The PDK used here is ASAP7 with modified .lib files: the timing, capacitance and power values were changed, while the .lef, .gds and wire RC files are unchanged. All results below are for the modified .lib, and differ from what the original PDK gives.

==> src/rtl/mem_arbiter_if.sv <==
// Shared-memory arbiter bus: instruction-fetch port, data port and the single memory port.
// Requests are held with their payload stable until ready; rvalid pulses once per accepted request.
interface mem_arbiter_if;
    logic        i_req;
    logic [31:0] i_addr;
    logic        i_ready;
    logic        i_rvalid;
    logic [31:0] i_rdata;

    logic        d_req;
    logic        d_we;
    logic [31:0] d_addr;
    logic [31:0] d_wdata;
    logic [3:0]  d_wmask;
    logic        d_ready;
    logic        d_rvalid;
    logic [31:0] d_rdata;

    logic [31:0] mem_addr;
    logic        mem_r_enable;
    logic        mem_w_enable;
    logic [31:0] mem_wdata;
    logic [3:0]  mem_wmask;
    logic [31:0] mem_rdata;

    modport slave (
        input  i_req, i_addr, d_req, d_we, d_addr, d_wdata, d_wmask, mem_rdata,
        output i_ready, i_rvalid, i_rdata, d_ready, d_rvalid, d_rdata,
        output mem_addr, mem_r_enable, mem_w_enable, mem_wdata, mem_wmask
    );

    modport master (
        output i_req, i_addr, d_req, d_we, d_addr, d_wdata, d_wmask, mem_rdata,
        input  i_ready, i_rvalid, i_rdata, d_ready, d_rvalid, d_rdata,
        input  mem_addr, mem_r_enable, mem_w_enable, mem_wdata, mem_wmask
    );
endinterface

==> src/rtl/mem_arbiter.sv <==
// Two-state arbiter sharing one single-cycle-latency memory between fetch and data requesters.
// Data has priority; fetch is forced through after STARVE_LIMIT consecutive data grants.
module mem_arbiter #(
    parameter int STARVE_LIMIT = 3
) (
    input  logic          clk,
    input  logic          reset,
    mem_arbiter_if.slave  bus,
    output logic          dbg_state,
    output logic [3:0]    dbg_starve_cnt
);
    typedef enum logic {IDLE = 1'b0, RESP = 1'b1} state_t;

    localparam logic [3:0] LIMIT = 4'(STARVE_LIMIT);

    state_t     state, state_nxt;
    logic [3:0] starve_cnt, starve_nxt;
    logic       owner_data;
    logic       owner_write;
    logic       grant_i, grant_d;

    always_ff @(posedge clk) begin
        if (reset) begin
            state       <= IDLE;
            starve_cnt  <= 4'd0;
            owner_data  <= 1'b0;
            owner_write <= 1'b0;
        end else begin
            state      <= state_nxt;
            starve_cnt <= starve_nxt;
            if (grant_i || grant_d) begin
                owner_data  <= grant_d;
                owner_write <= grant_d && bus.d_we;
            end
        end
    end

    always_comb begin
        grant_i    = 1'b0;
        grant_d    = 1'b0;
        state_nxt  = state;
        starve_nxt = starve_cnt;
        if (state == IDLE && !reset) begin
            if (bus.d_req && (!bus.i_req || starve_cnt != LIMIT)) begin
                grant_d = 1'b1;
            end else if (bus.i_req) begin
                grant_i = 1'b1;
            end
            if (grant_i || grant_d) begin
                state_nxt = RESP;
            end
            // The count only measures how long a waiting fetch has been passed over.
            if (grant_i || !bus.i_req) begin
                starve_nxt = 4'd0;
            end else if (grant_d && starve_cnt != LIMIT) begin
                starve_nxt = starve_cnt + 4'd1;
            end
        end else if (state == RESP) begin
            state_nxt = IDLE;
        end
    end

    always_comb begin
        bus.i_ready      = grant_i;
        bus.d_ready      = grant_d;
        bus.i_rvalid     = 1'b0;
        bus.i_rdata      = 32'h0;
        bus.d_rvalid     = 1'b0;
        bus.d_rdata      = 32'h0;
        bus.mem_addr     = 32'h0;
        bus.mem_r_enable = 1'b0;
        bus.mem_w_enable = 1'b0;
        bus.mem_wdata    = 32'h0;
        bus.mem_wmask    = 4'h0;
        if (grant_i) begin
            bus.mem_addr     = bus.i_addr;
            bus.mem_r_enable = 1'b1;
        end else if (grant_d) begin
            bus.mem_addr = bus.d_addr;
            if (bus.d_we) begin
                bus.mem_w_enable = 1'b1;
                bus.mem_wdata    = bus.d_wdata;
                bus.mem_wmask    = bus.d_wmask;
            end else begin
                bus.mem_r_enable = 1'b1;
            end
        end
        // A reset landing in RESP swallows the response rather than delaying it.
        if (state == RESP && !reset) begin
            if (owner_data) begin
                bus.d_rvalid = 1'b1;
                bus.d_rdata  = owner_write ? 32'h0 : bus.mem_rdata;
            end else begin
                bus.i_rvalid = 1'b1;
                bus.i_rdata  = bus.mem_rdata;
            end
        end
    end

    assign dbg_state      = state;
    assign dbg_starve_cnt = starve_cnt;
endmodule

==> src/flat_wrapper.sv <==
// flat-port wrapper written by rule: the top's interface ports become plain ports
module mem_arbiter_flat 
#(
    parameter int STARVE_LIMIT = 3
)
  (clk, reset, dbg_state, dbg_starve_cnt, bus_i_req, bus_i_addr, bus_d_req, bus_d_we, bus_d_addr, bus_d_wdata, bus_d_wmask, bus_mem_rdata, bus_i_ready, bus_i_rvalid, bus_i_rdata, bus_d_ready, bus_d_rvalid, bus_d_rdata, bus_mem_addr, bus_mem_r_enable, bus_mem_w_enable, bus_mem_wdata, bus_mem_wmask);
  mem_arbiter_if bus_i ();
  input  logic clk;
  input  logic reset;
  output logic dbg_state;
  output logic [3:0] dbg_starve_cnt;
  input wire logic [$bits(bus_i.i_req)-1:0] bus_i_req;
  input wire logic [$bits(bus_i.i_addr)-1:0] bus_i_addr;
  input wire logic [$bits(bus_i.d_req)-1:0] bus_d_req;
  input wire logic [$bits(bus_i.d_we)-1:0] bus_d_we;
  input wire logic [$bits(bus_i.d_addr)-1:0] bus_d_addr;
  input wire logic [$bits(bus_i.d_wdata)-1:0] bus_d_wdata;
  input wire logic [$bits(bus_i.d_wmask)-1:0] bus_d_wmask;
  input wire logic [$bits(bus_i.mem_rdata)-1:0] bus_mem_rdata;
  output wire logic [$bits(bus_i.i_ready)-1:0] bus_i_ready;
  output wire logic [$bits(bus_i.i_rvalid)-1:0] bus_i_rvalid;
  output wire logic [$bits(bus_i.i_rdata)-1:0] bus_i_rdata;
  output wire logic [$bits(bus_i.d_ready)-1:0] bus_d_ready;
  output wire logic [$bits(bus_i.d_rvalid)-1:0] bus_d_rvalid;
  output wire logic [$bits(bus_i.d_rdata)-1:0] bus_d_rdata;
  output wire logic [$bits(bus_i.mem_addr)-1:0] bus_mem_addr;
  output wire logic [$bits(bus_i.mem_r_enable)-1:0] bus_mem_r_enable;
  output wire logic [$bits(bus_i.mem_w_enable)-1:0] bus_mem_w_enable;
  output wire logic [$bits(bus_i.mem_wdata)-1:0] bus_mem_wdata;
  output wire logic [$bits(bus_i.mem_wmask)-1:0] bus_mem_wmask;
  assign bus_i.i_req = bus_i_req;
  assign bus_i.i_addr = bus_i_addr;
  assign bus_i.d_req = bus_d_req;
  assign bus_i.d_we = bus_d_we;
  assign bus_i.d_addr = bus_d_addr;
  assign bus_i.d_wdata = bus_d_wdata;
  assign bus_i.d_wmask = bus_d_wmask;
  assign bus_i.mem_rdata = bus_mem_rdata;
  assign bus_i_ready = bus_i.i_ready;
  assign bus_i_rvalid = bus_i.i_rvalid;
  assign bus_i_rdata = bus_i.i_rdata;
  assign bus_d_ready = bus_i.d_ready;
  assign bus_d_rvalid = bus_i.d_rvalid;
  assign bus_d_rdata = bus_i.d_rdata;
  assign bus_mem_addr = bus_i.mem_addr;
  assign bus_mem_r_enable = bus_i.mem_r_enable;
  assign bus_mem_w_enable = bus_i.mem_w_enable;
  assign bus_mem_wdata = bus_i.mem_wdata;
  assign bus_mem_wmask = bus_i.mem_wmask;
  mem_arbiter #(.STARVE_LIMIT(STARVE_LIMIT)) u_core (.clk(clk), .reset(reset), .bus(bus_i), .dbg_state(dbg_state), .dbg_starve_cnt(dbg_starve_cnt));
endmodule
==> config.mk <==
export PLATFORM = asap7
export DESIGN_NAME = mem_arbiter_flat
export DESIGN_NICKNAME = d
export VERILOG_FILES = /design/src/rtl/mem_arbiter_if.sv /design/src/rtl/mem_arbiter.sv /design/src/flat_wrapper.sv
export SDC_FILE = /design/constraint.sdc
export NUM_CORES = 1
export LEC_CHECK = 0
export BC_NLDM_LIB_FILES = /design/modified/asap7sc7p5t_AO_RVT_FF_nldm_211120.lib /design/modified/asap7sc7p5t_INVBUF_RVT_FF_nldm_220122.lib /design/modified/asap7sc7p5t_OA_RVT_FF_nldm_211120.lib /design/modified/asap7sc7p5t_SIMPLE_RVT_FF_nldm_211120.lib /design/modified/asap7sc7p5t_SEQ_RVT_FF_nldm_220123.lib
export BUFFER_PORTS_ARGS = -buffer_cell BUFx2_ASAP7_75t_R
export CAP_MARGIN = 20
export CORE_UTILIZATION = 39
export CORNER = BC
export DETAILED_ROUTE_END_ITERATION = 10
export PLACE_DENSITY = 0.95
export SLEW_MARGIN = 20
export SYNTH_ARGS = -nofsm -noshare
export SYNTH_HDL_FRONTEND = slang
export SYNTH_SLANG_ARGS = --single-unit
==> constraint.sdc <==
# times in ps, capacitances in fF
create_clock -name clk -period 250 [get_ports clk]
set_input_delay 25 -clock clk [delete_from_list [all_inputs] [get_ports clk]]
set_output_delay 25 -clock clk [all_outputs]
set_load 2 [all_outputs]
==> asap7_excerpts/config.mk <==
# Excerpt of asap7/config.mk
# The design's config.mk overrides what is set with ?=.
export DONT_USE_CELLS          = *x1p*_ASAP7* *xp*_ASAP7*
export DONT_USE_CELLS          += SDF* ICG*
export MIN_ROUTING_LAYER       ?= M2
export MIN_CLK_ROUTING_LAYER   ?= M4
export MAX_ROUTING_LAYER       ?= M7
==> asap7_excerpts/tech.lef <==
# Excerpt of asap7/lef/asap7_tech_1x_201209.lef
LAYER M1
  TYPE ROUTING ;
  DIRECTION VERTICAL ;
  PITCH 0.036 ;
  WIDTH 0.018 ;
END M1
LAYER M2
  TYPE ROUTING ;
  DIRECTION HORIZONTAL ;
  WIDTH 0.018 ;
  PITCH 0.045 0.036 ;
END M2
LAYER M3
  TYPE ROUTING ;
  DIRECTION VERTICAL ;
  PITCH 0.036 ;
  WIDTH 0.018 ;
END M3
LAYER M4
  TYPE ROUTING ;
  DIRECTION HORIZONTAL ;
  PITCH 0.048 ;
  WIDTH 0.024 ;
END M4
LAYER M5
  TYPE ROUTING ;
  DIRECTION VERTICAL ;
  PITCH 0.048 ;
  WIDTH 0.024 ;
END M5
LAYER M6
  TYPE ROUTING ;
  DIRECTION HORIZONTAL ;
  PITCH 0.064 ;
  WIDTH 0.032 ;
END M6
LAYER M7
  TYPE ROUTING ;
  DIRECTION VERTICAL ;
  PITCH 0.064 ;
  WIDTH 0.032 ;
  TYPE ROUTING ;
  DIRECTION VERTICAL ;
END M7
# Excerpt of asap7/lef/asap7sc7p5t_28_R_1x_220121a.lef
SITE asap7sc7p5t
  CLASS CORE ;
  SIZE 0.054 BY 0.270 ;
END asap7sc7p5t
==> asap7_excerpts/setRC.tcl <==
# Excerpt of asap7/setRC.tcl
# Resistance in kohm and capacitance in fF, per um of wire. Final timing uses extracted values instead.
set_layer_rc -layer M2 -resistance 4.62311E-02 -capacitance 1.84542E-01
set_layer_rc -layer M3 -resistance 3.63251E-02 -capacitance 1.53955E-01
set_layer_rc -layer M4 -resistance 2.03083E-02 -capacitance 1.89434E-01
set_layer_rc -layer M5 -resistance 1.93005E-02 -capacitance 1.71593E-01
set_layer_rc -layer M6 -resistance 1.18619E-02 -capacitance 1.76146E-01
set_layer_rc -layer M7 -resistance 1.25311E-02 -capacitance 1.47030E-01
set_wire_rc -signal -resistance 3.23151E-02 -capacitance 1.73323E-01
set_wire_rc -clock -resistance 5.13971E-02 -capacitance 1.44549E-01
==> asap7_excerpts/modified/cells.lib <==
/* Modified .lib (not the original ASAP7 values) */
/* An excerpt, not the whole library; the values are the modified ones that the flow read. It holds,
   for a selection of cell families, the type with the most instances after synthesis of the first
   run. It also covers part of the worst setup path after synthesis of the first run. Some of that
   path's arcs have their delay table, with only the index points near the path's slews and loads.
   Further tables are examples, with their first few index points only. Units and nominal
   conditions, the same in each file, are given once. Everything else is left out. */
/* /design/modified/asap7sc7p5t_AO_RVT_FF_nldm_211120.lib (modified) */
library (asap7sc7p5t_AO_RVT_FF_nldm_211120) {
  delay_model : table_lookup;
  capacitive_load_unit (1,ff);
  leakage_power_unit : "1pW";
  time_unit : "1ps";
  voltage_unit : "1V";
  nom_voltage : 0.77;
  lu_table_template (delay_template_7x7_x1) {
    variable_1 : input_net_transition;
    variable_2 : total_output_net_capacitance;
  }
  cell (AO32x1_ASAP7_75t_R) {
    area : 0.11664;
    leakage_power () {
      value : 129.679;
    }
    pin (Y) {
      direction : output;
      function : "(A1 * A2 * A3) + (B1 * B2)";
      max_capacitance : 46.08;
    }
    pin (A1) {
      direction : input;
      capacitance : 0.450306;
    }
    pin (A2) {
      direction : input;
      capacitance : 0.380487;
    }
    pin (A3) {
      direction : input;
      capacitance : 0.419133;
    }
    pin (B1) {
      direction : input;
      capacitance : 0.393586;
    }
    pin (B2) {
      direction : input;
      capacitance : 0.358902;
    }
  }
  cell (AOI21x1_ASAP7_75t_R) {
    area : 0.11664;
    pin (Y) {
      direction : output;
      function : "(!A1 * !B) + (!A2 * !B)";
      max_capacitance : 23.04;
      timing () {
        related_pin : "A1";
        timing_sense : negative_unate;
        timing_type : combinational;
        cell_rise (delay_template_7x7_x1) {
          index_1 ("10, 20, 40");
          index_2 ("1.44, 2.88, 5.76");
          values ( \
            "11.1765, 15.424, 23.674", \
            "13.1971, 17.903, 26.2455", \
            "16.2043, 21.7437, 31.1791" \
          );
        }
      }
    }
    pin (A1) {
      direction : input;
      capacitance : 1.00423;
    }
    pin (A2) {
      direction : input;
      capacitance : 0.882714;
    }
    pin (B) {
      direction : input;
      capacitance : 1.00571;
    }
  }
}
/* /design/modified/asap7sc7p5t_INVBUF_RVT_FF_nldm_220122.lib (modified) */
library (asap7sc7p5t_INVBUF_RVT_FF_nldm_211120) {
  lu_table_template (delay_template_7x7_x1) {
    variable_1 : input_net_transition;
    variable_2 : total_output_net_capacitance;
  }
  power_lut_template (power_template_7x7_x1) {
    variable_1 : input_transition_time;
    variable_2 : total_output_net_capacitance;
  }
  cell (BUFx3_ASAP7_75t_R) {
    area : 0.08748;
    leakage_power () {
      value : 173.518;
    }
    pin (Y) {
      direction : output;
      function : "A";
      max_capacitance : 92.16;
      internal_power () {
        related_pin : "A";
        rise_power (power_template_7x7_x1) {
          index_1 ("5, 10, 20");
          index_2 ("1.44, 2.88, 5.76");
          values ( \
            "0.460008, 0.47782, 0.499294", \
            "0.444102, 0.456594, 0.474604", \
            "0.445875, 0.454435, 0.468386" \
          );
        }
      }
    }
    pin (A) {
      direction : input;
      capacitance : 0.534005;
    }
  }
  cell (BUFx6f_ASAP7_75t_R) {
    area : 0.1458;
    pin (Y) {
      direction : output;
      function : "A";
      max_capacitance : 184.32;
      timing () {
        related_pin : "A";
        timing_sense : positive_unate;
        timing_type : combinational;
        cell_rise (delay_template_7x7_x1) {
          index_1 ("10, 20");
          index_2 ("11.52, 23.04");
          values ( \
            "14.0594, 18.4277", \
            "16.139, 20.5338" \
          );
        }
      }
    }
    pin (A) {
      direction : input;
      capacitance : 1.02653;
    }
  }
  cell (INVx1_ASAP7_75t_R) {
    area : 0.04374;
    leakage_power () {
      value : 29.0284;
    }
    pin (Y) {
      direction : output;
      function : "!A";
      max_capacitance : 46.08;
      timing () {
        related_pin : "A";
        timing_sense : negative_unate;
        timing_type : combinational;
        cell_rise (delay_template_7x7_x1) {
          index_1 ("5, 10, 20");
          index_2 ("0.72, 1.44");
          values ( \
            "5.45694, 7.53187", \
            "7.00985, 9.29875", \
            "9.20752, 12.2479" \
          );
        }
      }
    }
    pin (A) {
      direction : input;
      capacitance : 0.574321;
    }
  }
}
/* /design/modified/asap7sc7p5t_OA_RVT_FF_nldm_211120.lib (modified) */
library (asap7sc7p5t_OA_RVT_FF_nldm_211120) {
  lu_table_template (delay_template_7x7_x1) {
    variable_1 : input_net_transition;
    variable_2 : total_output_net_capacitance;
  }
  power_lut_template (power_template_7x7_x1) {
    variable_1 : input_transition_time;
    variable_2 : total_output_net_capacitance;
  }
  cell (OA21x2_ASAP7_75t_R) {
    area : 0.10206;
    leakage_power () {
      value : 152.727;
    }
    pin (Y) {
      direction : output;
      function : "(A1 * B) + (A2 * B)";
      max_capacitance : 92.16;
      timing () {
        related_pin : "A1";
        timing_sense : positive_unate;
        timing_type : combinational;
        cell_rise (delay_template_7x7_x1) {
          index_1 ("5, 10, 20");
          index_2 ("1.44, 2.88, 5.76");
          values ( \
            "18.9361, 22, 27.248", \
            "20.7055, 23.7701, 29.0141", \
            "24.0979, 27.1309, 32.3642" \
          );
        }
      }
      internal_power () {
        related_pin : "B";
        when : "(!A1 * A2)";
        rise_power (power_template_7x7_x1) {
          index_1 ("5, 10, 20");
          index_2 ("1.44, 2.88, 5.76");
          values ( \
            "0.203412, 0.212825, 0.223315", \
            "0.197885, 0.206673, 0.217721", \
            "0.193429, 0.199718, 0.203592" \
          );
        }
      }
    }
    pin (A1) {
      direction : input;
      capacitance : 0.420483;
    }
    pin (A2) {
      direction : input;
      capacitance : 0.440973;
    }
    pin (B) {
      direction : input;
      capacitance : 0.432698;
    }
  }
}
/* /design/modified/asap7sc7p5t_SIMPLE_RVT_FF_nldm_211120.lib (modified) */
library (asap7sc7p5t_SIMPLE_RVT_FF_nldm_250407) {
  lu_table_template (delay_template_7x7) {
    variable_1 : input_net_transition;
    variable_2 : total_output_net_capacitance;
  }
  power_lut_template (power_template_7x7) {
    variable_1 : input_transition_time;
    variable_2 : total_output_net_capacitance;
  }
  cell (AND2x2_ASAP7_75t_R) {
    area : 0.08748;
    cell_leakage_power : 136.17;
    leakage_power () {
      value : 136.17;
    }
    pin (Y) {
      direction : output;
      function : "(A * B)";
      max_capacitance : 92.16;
      internal_power () {
        related_pin : "B";
        rise_power (power_template_7x7) {
          index_1 ("5, 10, 20");
          index_2 ("1.44, 2.88");
          values ( \
            "0.473529, 0.489342", \
            "0.466368, 0.48019", \
            "0.457357, 0.465907" \
          );
        }
      }
    }
    pin (A) {
      direction : input;
      capacitance : 0.565527;
    }
    pin (B) {
      direction : input;
      capacitance : 0.577011;
    }
  }
  cell (AND2x4_ASAP7_75t_R) {
    area : 0.1458;
    pin (Y) {
      direction : output;
      function : "(A * B)";
      max_capacitance : 184.32;
      timing () {
        related_pin : "B";
        timing_sense : positive_unate;
        timing_type : combinational;
        cell_rise (delay_template_7x7) {
          index_1 ("5, 10, 20, 40");
          index_2 ("2.88, 5.76");
          values ( \
            "15.5946, 18.3652", \
            "17.212, 19.9782", \
            "20.0738, 22.8563", \
            "23.7935, 26.6149" \
          );
        }
      }
    }
    pin (A) {
      direction : input;
      capacitance : 1.12829;
    }
    pin (B) {
      direction : input;
      capacitance : 1.0873;
    }
  }
  cell (NOR2x1_ASAP7_75t_R) {
    area : 0.08748;
    cell_leakage_power : 69.7268;
    leakage_power () {
      value : 69.7268;
    }
    pin (Y) {
      direction : output;
      function : "(!A * !B)";
      max_capacitance : 46.08;
      timing () {
        related_pin : "A";
        timing_sense : negative_unate;
        timing_type : combinational;
        cell_fall (delay_template_7x7) {
          index_1 ("20, 40");
          index_2 ("1.44, 2.88");
          values ( \
            "14.4886, 18.7411", \
            "18.7231, 24.2497" \
          );
        }
      }
    }
    pin (A) {
      direction : input;
      capacitance : 0.838869;
    }
    pin (B) {
      direction : input;
      capacitance : 0.850226;
    }
  }
  cell (OR3x1_ASAP7_75t_R) {
    area : 0.08748;
    cell_leakage_power : 101.929;
    leakage_power () {
      value : 101.929;
    }
    pin (Y) {
      direction : output;
      function : "(A) + (B) + (C)";
      max_capacitance : 46.08;
      timing () {
        related_pin : "A";
        timing_sense : positive_unate;
        timing_type : combinational;
        cell_rise (delay_template_7x7) {
          index_1 ("5, 10");
          index_2 ("0.72, 1.44");
          values ( \
            "11.7829, 14.238", \
            "13.4428, 15.901" \
          );
        }
      }
    }
    pin (A) {
      direction : input;
      capacitance : 0.62101;
    }
    pin (B) {
      direction : input;
      capacitance : 0.582528;
    }
    pin (C) {
      direction : input;
      capacitance : 0.613955;
    }
  }
  cell (XNOR2x2_ASAP7_75t_R) {
    area : 0.16038;
    cell_leakage_power : 142.016;
    leakage_power () {
      value : 142.016;
    }
    pin (Y) {
      direction : output;
      function : "(A * B) + (!A * !B)";
      max_capacitance : 92.16;
      timing () {
        related_pin : "A";
        timing_sense : non_unate;
        timing_type : combinational;
        cell_rise (delay_template_7x7) {
          index_1 ("5, 10, 20");
          index_2 ("1.44, 2.88");
          values ( \
            "18.8691, 20.9325", \
            "19.9205, 21.9888", \
            "21.7607, 23.8263" \
          );
        }
      }
    }
    pin (A) {
      direction : input;
      capacitance : 0.779213;
    }
    pin (B) {
      direction : input;
      capacitance : 0.730325;
    }
  }
}
/* /design/modified/asap7sc7p5t_SEQ_RVT_FF_nldm_220123.lib (modified) */
library (asap7sc7p5t_SEQ_RVT_FF_nldm_220123) {
  lu_table_template (delay_template_7x7) {
    variable_1 : input_net_transition;
    variable_2 : total_output_net_capacitance;
  }
  cell (DFFHQNx1_ASAP7_75t_R) {
    area : 0.2916;
    leakage_power () {
      value : 192.893;
    }
    pin (QN) {
      direction : output;
      function : "IQN";
      max_capacitance : 46.08;
      timing () {
        related_pin : "CLK";
        timing_sense : non_unate;
        timing_type : rising_edge;
        cell_rise (delay_template_7x7) {
          index_1 ("5, 10");
          index_2 ("1.44, 2.88, 5.76, 11.52");
          values ( \
            "25.5895, 29.3477, 35.6382, 46.6494", \
            "26.6473, 30.4098, 36.7144, 47.7347" \
          );
        }
      }
    }
    pin (CLK) {
      direction : input;
      capacitance : 0.386287;
    }
    pin (D) {
      direction : input;
      capacitance : 0.459799;
    }
    ff (IQN,IQNN) {
      clocked_on : "CLK";
      next_state : "!D";
    }
  }
}
The following results are with the modified .lib, not the original.
# Cells and area after synthesis of the first run, for the excerpt's cell types
# synth_cell_usage
cell_type	n	total_area_um2
AND2x2	78	6.823
OA21x2	34	3.470
BUFx3	33	2.887
AND2x4	27	3.937
INVx1	9	0.394
DFFHQNx1	7	2.041
BUFx6f	3	0.437
AO32x1	3	0.350
AOI21x1	2	0.233
NOR2x1	2	0.175
XNOR2x2	1	0.160
OR3x1	1	0.087
other types (10)	109	9.390
total	309	30.385

# Worst setup path after synthesis of the first run, arc by arc
# Ideal clock, no wire load.
# synth_launch
path_kind	register -> output
launch_clk_at_ps	0.0
# synth_arcs
cell_type	arc	edges	input_transition_ps	load_fF	arc_delay_ps	t_out_ps
DFFHQNx1	CLK to QN	rise to rise	0.0	3.97	30.7	30.7
NOR2x1	A to Y	rise to fall	22.1	2.67	18.7	49.3
AOI21x1	A1 to Y	fall to rise	22.4	5.70	26.7	76.0
AND3x1	C to Y	rise to rise	42.1	0.84	23.7	99.7
BUFx4f	A to Y	rise to rise	11.5	8.09	14.8	114.4
BUFx6f	A to Y	rise to rise	12.3	11.77	14.6	129.1
AND2x4	B to Y	rise to rise	12.3	2.00	17.0	146.1
# synth_path_end
arrival_ps	146.1
required_ps	225.0
path_slack_ps	78.9

The following results are with the modified .lib, not the original.
==> flow_metrics.py, run 1 <==
metrics = {
    "synthesis": {
        "synth_area_per_cell_sq_um": 0.0983,
        "ys_types": 22,
        "ys_seq_elements": 7,
        "post_synth_instance_area_sq_um": 30.4,
        "yosys_warnings": 1,
        "synth_seq_area_share": 0.0672,
        "synth_nets": 446,
        "cell_count_after_synthesis": 309,
    },
    "clock_network": {
        "cts-buffers-inserted": 3,
        "clock_latency_ps": 21,
        "clk_pin_slew_worst_paths_ps": 8,
        "root_buffer": "BUFx2",
        "cts.repair_timing.setup_buffer_count": 0,
        "cts.repair.resized": 0,
        "post_cts_hold_buffer_count": 0,
        "cts_buffer_depth": 2,
        "clkSinkCount": 7,
        "clock_tree_from_tritoncts": "done",
        "htreeDepth": 1,
    },
    "placed_design": {
        "placer_congestion": 0.579,
        "placed_instances": 595,
        "portBuffers": 279,
        "dpl.hpwl_um": 1060,
        "placed_cell_area_sq_um": 47.7,
    },
    "power": {
        "power.leakage_nw": 51.1,
        "irDropWorstVdd_mv": 1.16,
        "power.density_cell_area_nw_per_um2": 5680,
        "design_power_total_uw": 273,
    },
    "global_route": {
        "grt_use_m3": 0.224,
        "grt_busiest_layer": "M3",
        "use_m4": 0.0503,
        "via_count_of_the_first_global_routing_pass": 3540,
        "first_pass_grt_wire_length_um": 1740,
        "grt_usage": 0.116,
        "grt_start_max_net_pins": 38,
        "m2_usage": 0.219,
        "grt.overflow.total": 0,
    },
    "die": {
        "number_of_cell_rows": 32,
        "starting_density": 0.402,
        "design.portCount": 280,
        "die-area_sq_um": 117,
        "die_w_um": 10.8,
        "die_h_um": 10.8,
        "core_area_sq_um": 75.6,
    },
    "outcome": {
        "outcome": "finished clean",
    },
    "worst_setup_path": {
        "slowest_delay_ps": 42,
        "crit_arrival_ps": 191,
        "worstSetupPathType": "reg2out",
        "setup.worst_path.end_class": "output pin",
        "path_max_fanout": 18,
        "path_delay_family": "compound AO/OA/AOI/OAI gates",
        "sum_of_buffers_and_inverters_on_the_critical_path": 2,
        "critical-path-slowest-cell": "AO21x2",
        "worst_ep_required_time_ps": 225,
        "start_kind": "register",
        "timing.critical_path.cells": "NOR2x1 -> AO21x2 -> BUFx6f -> AND3x1 -> OA21x2 -> BUFx2",
    },
    "sta": {
        "final.min_clock_period_ps": 216,
        "max_clock_freq_mhz": 4630,
        "timing_hold_violations_final": 0,
        "maxSlewViolCount": 0,
        "fin_worst_skew_ps": 0.714,
        "grt_setup_unrepaired": "no",
        "worst_max_slew_margin_expressed_relative_to_the_limit": 0.628,
        "layout_worst_path_cycle_share": 0.863,
        "finalSetupTns_ps": 0,
        "slew_worst_pin_ps": 119,
        "report.final.setup_viol": 0,
    },
    "drt": {
        "drc_violations": 0,
        "drt-pass1-iter-count": 2,
        "routed_wirelength_um": 1200,
        "detailroute.via_count": 3673,
        "detail-route-antenna-nets": 0,
        "drt_iter0_drc": 79,
        "post_drt_wl_per_cell_um": 2.01,
        "avgViaCountPerCell": 6.13,
    },
    "layout": {
        "layout-drive-gt1-share": 0.811,
        "final_cell_mix": "BUFx2, AND2x2, AND3x1",
        "final_cell_count_no_fill": 599,
        "most_common_cell_after_layout_fill_and_taps_aside": "BUFx2",
        "nNetsFinal": 673,
        "final_cell_area_sq_um": 48.0,
        "antennaDiodeCount": 0,
        "area_delta_synth_final_pct": 58.1,
    },
    "worst_hold_path": {
        "kind_of_path_behind_the_tightest_hold_check": "in2reg",
    },
    "flow_run": {
        "drv.max_cap_violation_count": 0,
    },
}
[report_power, final]
group / total, mW / leakage, nW / internal (mW) / switching (mW)
logic: 0.193 / 49.4 / 0.118 / 0.0746
registers: 0.0389 / 1.46 / 0.0332 / 0.00564
clock network: 0.0412 / 0.231 / 0.0274 / 0.0138
total: 0.273 / 51.1 / 0.179 / 0.0940
[cells in the mapped netlist, drive strengths merged]
| cell type | number | share of area |
|---|---|---|
| AO32 | 3 | 0.012 |
| AND4 | 1 | 0.0034 |
| XNOR2 | 1 | 0.0053 |
| OA21 | 34 | 0.11 |
| BUF | 66 | 0.19 |
| DFFHQN | 7 | 0.067 |
| AND5 | 1 | 0.0038 |
| OAI21 | 1 | 0.0038 |
| NOR2 | 2 | 0.0058 |
| AND3 | 71 | 0.20 |
| AND2 | 105 | 0.35 |
| AO21 | 4 | 0.012 |
| INV | 10 | 0.015 |
| OR3 | 1 | 0.0029 |
| AOI21 | 2 | 0.0077 |
[cell families (layout without fill, tap and decap cells)]
logic type / after synthesis / count (layout) / share of synthesized area
buf+inv: 76 / 302 / 0.204
flops: 7 / 7 / 0.0672
xor+xnor: 1 / 1 / 0.00528
simple gates: 181 / 181 / 0.574
compound gates: 44 / 44 / 0.149
[per-layer routing]
layer,up-vias,routed length [um]
M7,-,0
M6,0,0
M5,0,165
M4,178,189
M3,406,509
M2,1660,337
M1,1429,-
[worst reg2reg max path, stage by stage, from the launching register on]
cell and delay, ps:
DFFHQNx1 33, NOR2x1 22, AOI21x1 15, BUFx3 28
AND2x2 26, AO32x1 20
[per-stage QoR]
step                      worst slack [ps]  utilization  hold slack [ps]
final                                 34.1        0.636             22.0
after global routing                  26.3        0.636             21.0
after CTS                             35.2        0.636             21.3
after detailed placement              53.4        0.632             41.1
after global placement                57.0        0.632             40.4
after floorplan                       78.9            -             35.3
[path summary, 6_finish.rpt]
kind,end,slack [ps],cells after the start,from
worst min register to register,u_core.owner_data,42,2,u_core.owner_data
worst max-delay path,bus_mem_addr[28],34,6,u_core.dbg_starve_cnt[0]
worst min-delay path,u_core.owner_write,22,2,bus_d_we
worst max register to register,u_core.owner_write,100,5,u_core.dbg_starve_cnt[0]
[state kept, by name (all words and copies together) (netlist names)]
| signal | flops |
|---|---|
| u_core.dbg_starve_cnt | 4 |
| u_core.dbg_state | 1 |
| u_core.owner_data | 1 |
| u_core.owner_write | 1 |
[final cells by class]
class | count | area [sq um]
fill | 416 | 27.5
multi-input combinational | 226 | 22.1
timing repair buffer | 288 | 21.2
sequential | 7 | 2.04
tap | 64 | 1.87
inverter | 10 | 0.452
clock buffer | 4 | 0.292
(Power assumes the default switching activity.)
==> inputs of run 2 (changes only) <==
--- a/config.mk
+++ b/config.mk
@@ -8,8 +8,9 @@
 export BC_NLDM_LIB_FILES = /design/modified/asap7sc7p5t_AO_RVT_FF_nldm_211120.lib /design/modified/asap7sc7p5t_INVBUF_RVT_FF_nldm_220122.lib /design/modified/asap7sc7p5t_OA_RVT_FF_nldm_211120.lib /design/modified/asap7sc7p5t_SIMPLE_RVT_FF_nldm_211120.lib /design/modified/asap7sc7p5t_SEQ_RVT_FF_nldm_220123.lib
 export BUFFER_PORTS_ARGS = -buffer_cell BUFx2_ASAP7_75t_R
 export CAP_MARGIN = 20
-export CORE_UTILIZATION = 39
+export CORE_UTILIZATION = 40
 export CORNER = BC
+export CTS_BUF_LIST = BUFx8_ASAP7_75t_R
 export DETAILED_ROUTE_END_ITERATION = 10
 export PLACE_DENSITY = 0.95
 export SLEW_MARGIN = 20
The following results are with the modified .lib, not the original.
==> run 2 against run 1 <==
  * Register-to-register slack about the same
  * Global-route usage rose by 0.67 points
  * Fmax up 0.80%
  * Core utilization grew 3.0 points
==> flow_metrics.py, run 2 (synthesis results as in run 1) <==
metrics = {
    "die": {
        "die_w_um": 10.7,
        "starting_density": 0.420,
        "die-area_sq_um": 115,
        "number_of_cell_rows": 31,
        "die_h_um": 10.7,
        "design.portCount": 280,
        "core_area_sq_um": 72.3,
    },
    "power": {
        "design_power_total_uw": 319,
        "sequentialPowerShare": 0.123,
        "cellInternalPower_uw": 222,
        "p_switching_uw": 96.4,
        "clockPowerShare": 0.272,
        "power.switching_fraction": 0.302,
        "power.leakage_nw": 51.3,
        "power.density_cell_area_nw_per_um2": 6630,
        "irDropWorstVdd_mv": 2.11,
        "power.share.combinational": 0.605,
    },
    "global_route": {
        "grt.overflow.total": 0,
        "grt_usage": 0.123,
        "first_pass_grt_wire_length_um": 1780,
        "grt_start_max_net_pins": 38,
        "via_count_of_the_first_global_routing_pass": 3523,
    },
    "worst_hold_path": {
        "kind_of_path_behind_the_tightest_hold_check": "in2reg",
        "holdCritStartpoint": "bus_d_we",
        "hold_end": "u_core.owner_write",
        "timing.hold.worst_path_depth": 2,
    },
    "layout": {
        "layout-drive-gt1-share": 0.809,
        "final_cell_mix": "BUFx2, AND2x2, AND3x1",
        "most_common_cell_after_layout_fill_and_taps_aside": "BUFx2",
        "largest_reg_flops": 4,
        "area_delta_synth_final_pct": 58.3,
        "antennaDiodeCount": 0,
        "nNetsFinal": 672,
        "final_cell_count_no_fill": 596,
    },
    "clock_network": {
        "cts.repair.resized": 0,
        "clock_tree_from_tritoncts": "done",
        "cts_buffer_depth": 2,
        "clock_latency_ps": 25,
        "clkSinkCount": 7,
        "cts-buffers-inserted": 3,
        "post_cts_hold_buffer_count": 0,
        "clk_pin_slew_worst_paths_ps": 6,
        "cts.repair_timing.setup_buffer_count": 0,
        "htreeDepth": 1,
        "root_buffer": "BUFx8",
    },
    "worst_setup_path": {
        "r2r_cells": 5,
        "worst_ep_required_time_ps": 225,
        "path_max_fanout": 13,
        "start_kind": "register",
        "crit_arrival_ps": 189,
        "timing.critical_path.cells": "NOR2x1 -> AO21x2 -> BUFx3 -> AND3x1 -> OA21x2 -> BUFx2",
        "critical_path.reg2reg.endpoint": "u_core.owner_write",
        "setup.worst_path.end_class": "output pin",
        "critical_path.reg2reg.startpoint": "u_core.dbg_starve_cnt[0]",
        "r2r_slack_ps": 99,
        "worstSetupPathType": "reg2out",
        "slowest_delay_ps": 36,
        "critical-path-slowest-cell": "AO21x2",
    },
    "drt": {
        "detail-route-antenna-nets": 0,
        "detailroute.via_count": 3729,
        "drt_iter0_drc": 120,
        "post_drt_wl_per_cell_um": 2.11,
        "drt-pass1-iter-count": 3,
        "avgViaCountPerCell": 6.26,
        "drc_violations": 0,
        "routed_wirelength_um": 1260,
    },
    "sta": {
        "maxSlewViolCount": 0,
        "layout_worst_path_cycle_share": 0.857,
        "finalSetupTns_ps": 0,
        "timing_hold_violations_final": 0,
        "max_clock_freq_mhz": 4670,
        "slew_worst_pin_ps": 124,
        "fin_worst_skew_ps": 0.386,
        "worst_max_slew_margin_expressed_relative_to_the_limit": 0.611,
        "final.min_clock_period_ps": 214,
        "report.final.setup_viol": 0,
        "fin_worst_hold_slack_ps": 18.3,
        "grt_setup_unrepaired": "no",
    },
    "outcome": {
        "outcome": "finished clean",
    },
    "placed_design": {
        "placed_instances": 592,
        "placer_congestion": 0.575,
        "dpl.hpwl_um": 1100,
        "portBuffers": 279,
    },
    "flow_run": {
        "drv.max_cap_violation_count": 0,
    },
}
## run 2: layout make-up
| type | instances | area, sq um |
|---|---|---|
| Clock buffer | 3 | 0.525 |
| Multi-Input combinational cell | 226 | 22.1 |
| Clock inverter | 1 | 0.0437 |
| Inverter | 10 | 0.452 |
| Fill cell | 396 | 24.2 |
| Sequential cell | 7 | 2.04 |
| Timing Repair Buffer | 287 | 21.1 |
| Tap cell | 62 | 1.81 |
## run 2: routing by layer
metal,up-vias,wire length [um],GRT usage
M1,1427,-,-
M2,1739,357,0.226
M3,377,546,0.237
M4,186,183,0.0534
M5,0,172,0.0893
M6,0,0,0
M7,-,0,0
## run 2: through the flow
step | utilization | area (sq um) | setup WS (ps)
3_5_place_dp | 0.657 | 47.5 | 63.4
4_1_cts | 0.665 | 48.1 | 37.6
3_3_place_gp | 0.657 | 47.5 | 66.5
5_1_grt | 0.665 | 48.1 | 30.5
6_report | 0.665 | 48.1 | 35.8
2_1_floorplan | - | 30.4 | 78.9
## run 2: worst max path at each step
stage / slack, ps / endpoint / cells past startpoint / from
floorplan: 79 / bus_mem_wdata[25] / 6 / u_core.dbg_starve_cnt[0]
global placement: 67 / bus_mem_addr[22] / 7 / bus_i_req
detailed placement: 63 / bus_mem_addr[19] / 7 / bus_i_req
CTS: 38 / bus_mem_addr[22] / 6 / u_core.dbg_starve_cnt[0]
global route: 30 / bus_mem_addr[22] / 6 / u_core.dbg_starve_cnt[0]
finish: 36 / bus_mem_addr[14] / 6 / u_core.dbg_starve_cnt[0]
## run 2: power groups by stage
stage	Clock (mW)	Sequential, mW	Combinational [mW]
CTS	0.0874	0.0391	0.193
global placement	0	0.0394	0.190
global route	0.0886	0.0394	0.199
floorplan	0	0.0348	0.120
finish	0.0867	0.0392	0.193
detailed placement	0	0.0395	0.193
## run 2: worst max-delay path, delay by kind of cell (launching register included)
kind                   cells  cell delay (ps)
DFF                        1               33
and+or+nand+nor            2               39
AOI/OAI and AO/OA          2               55
buffers and inverters      2               33
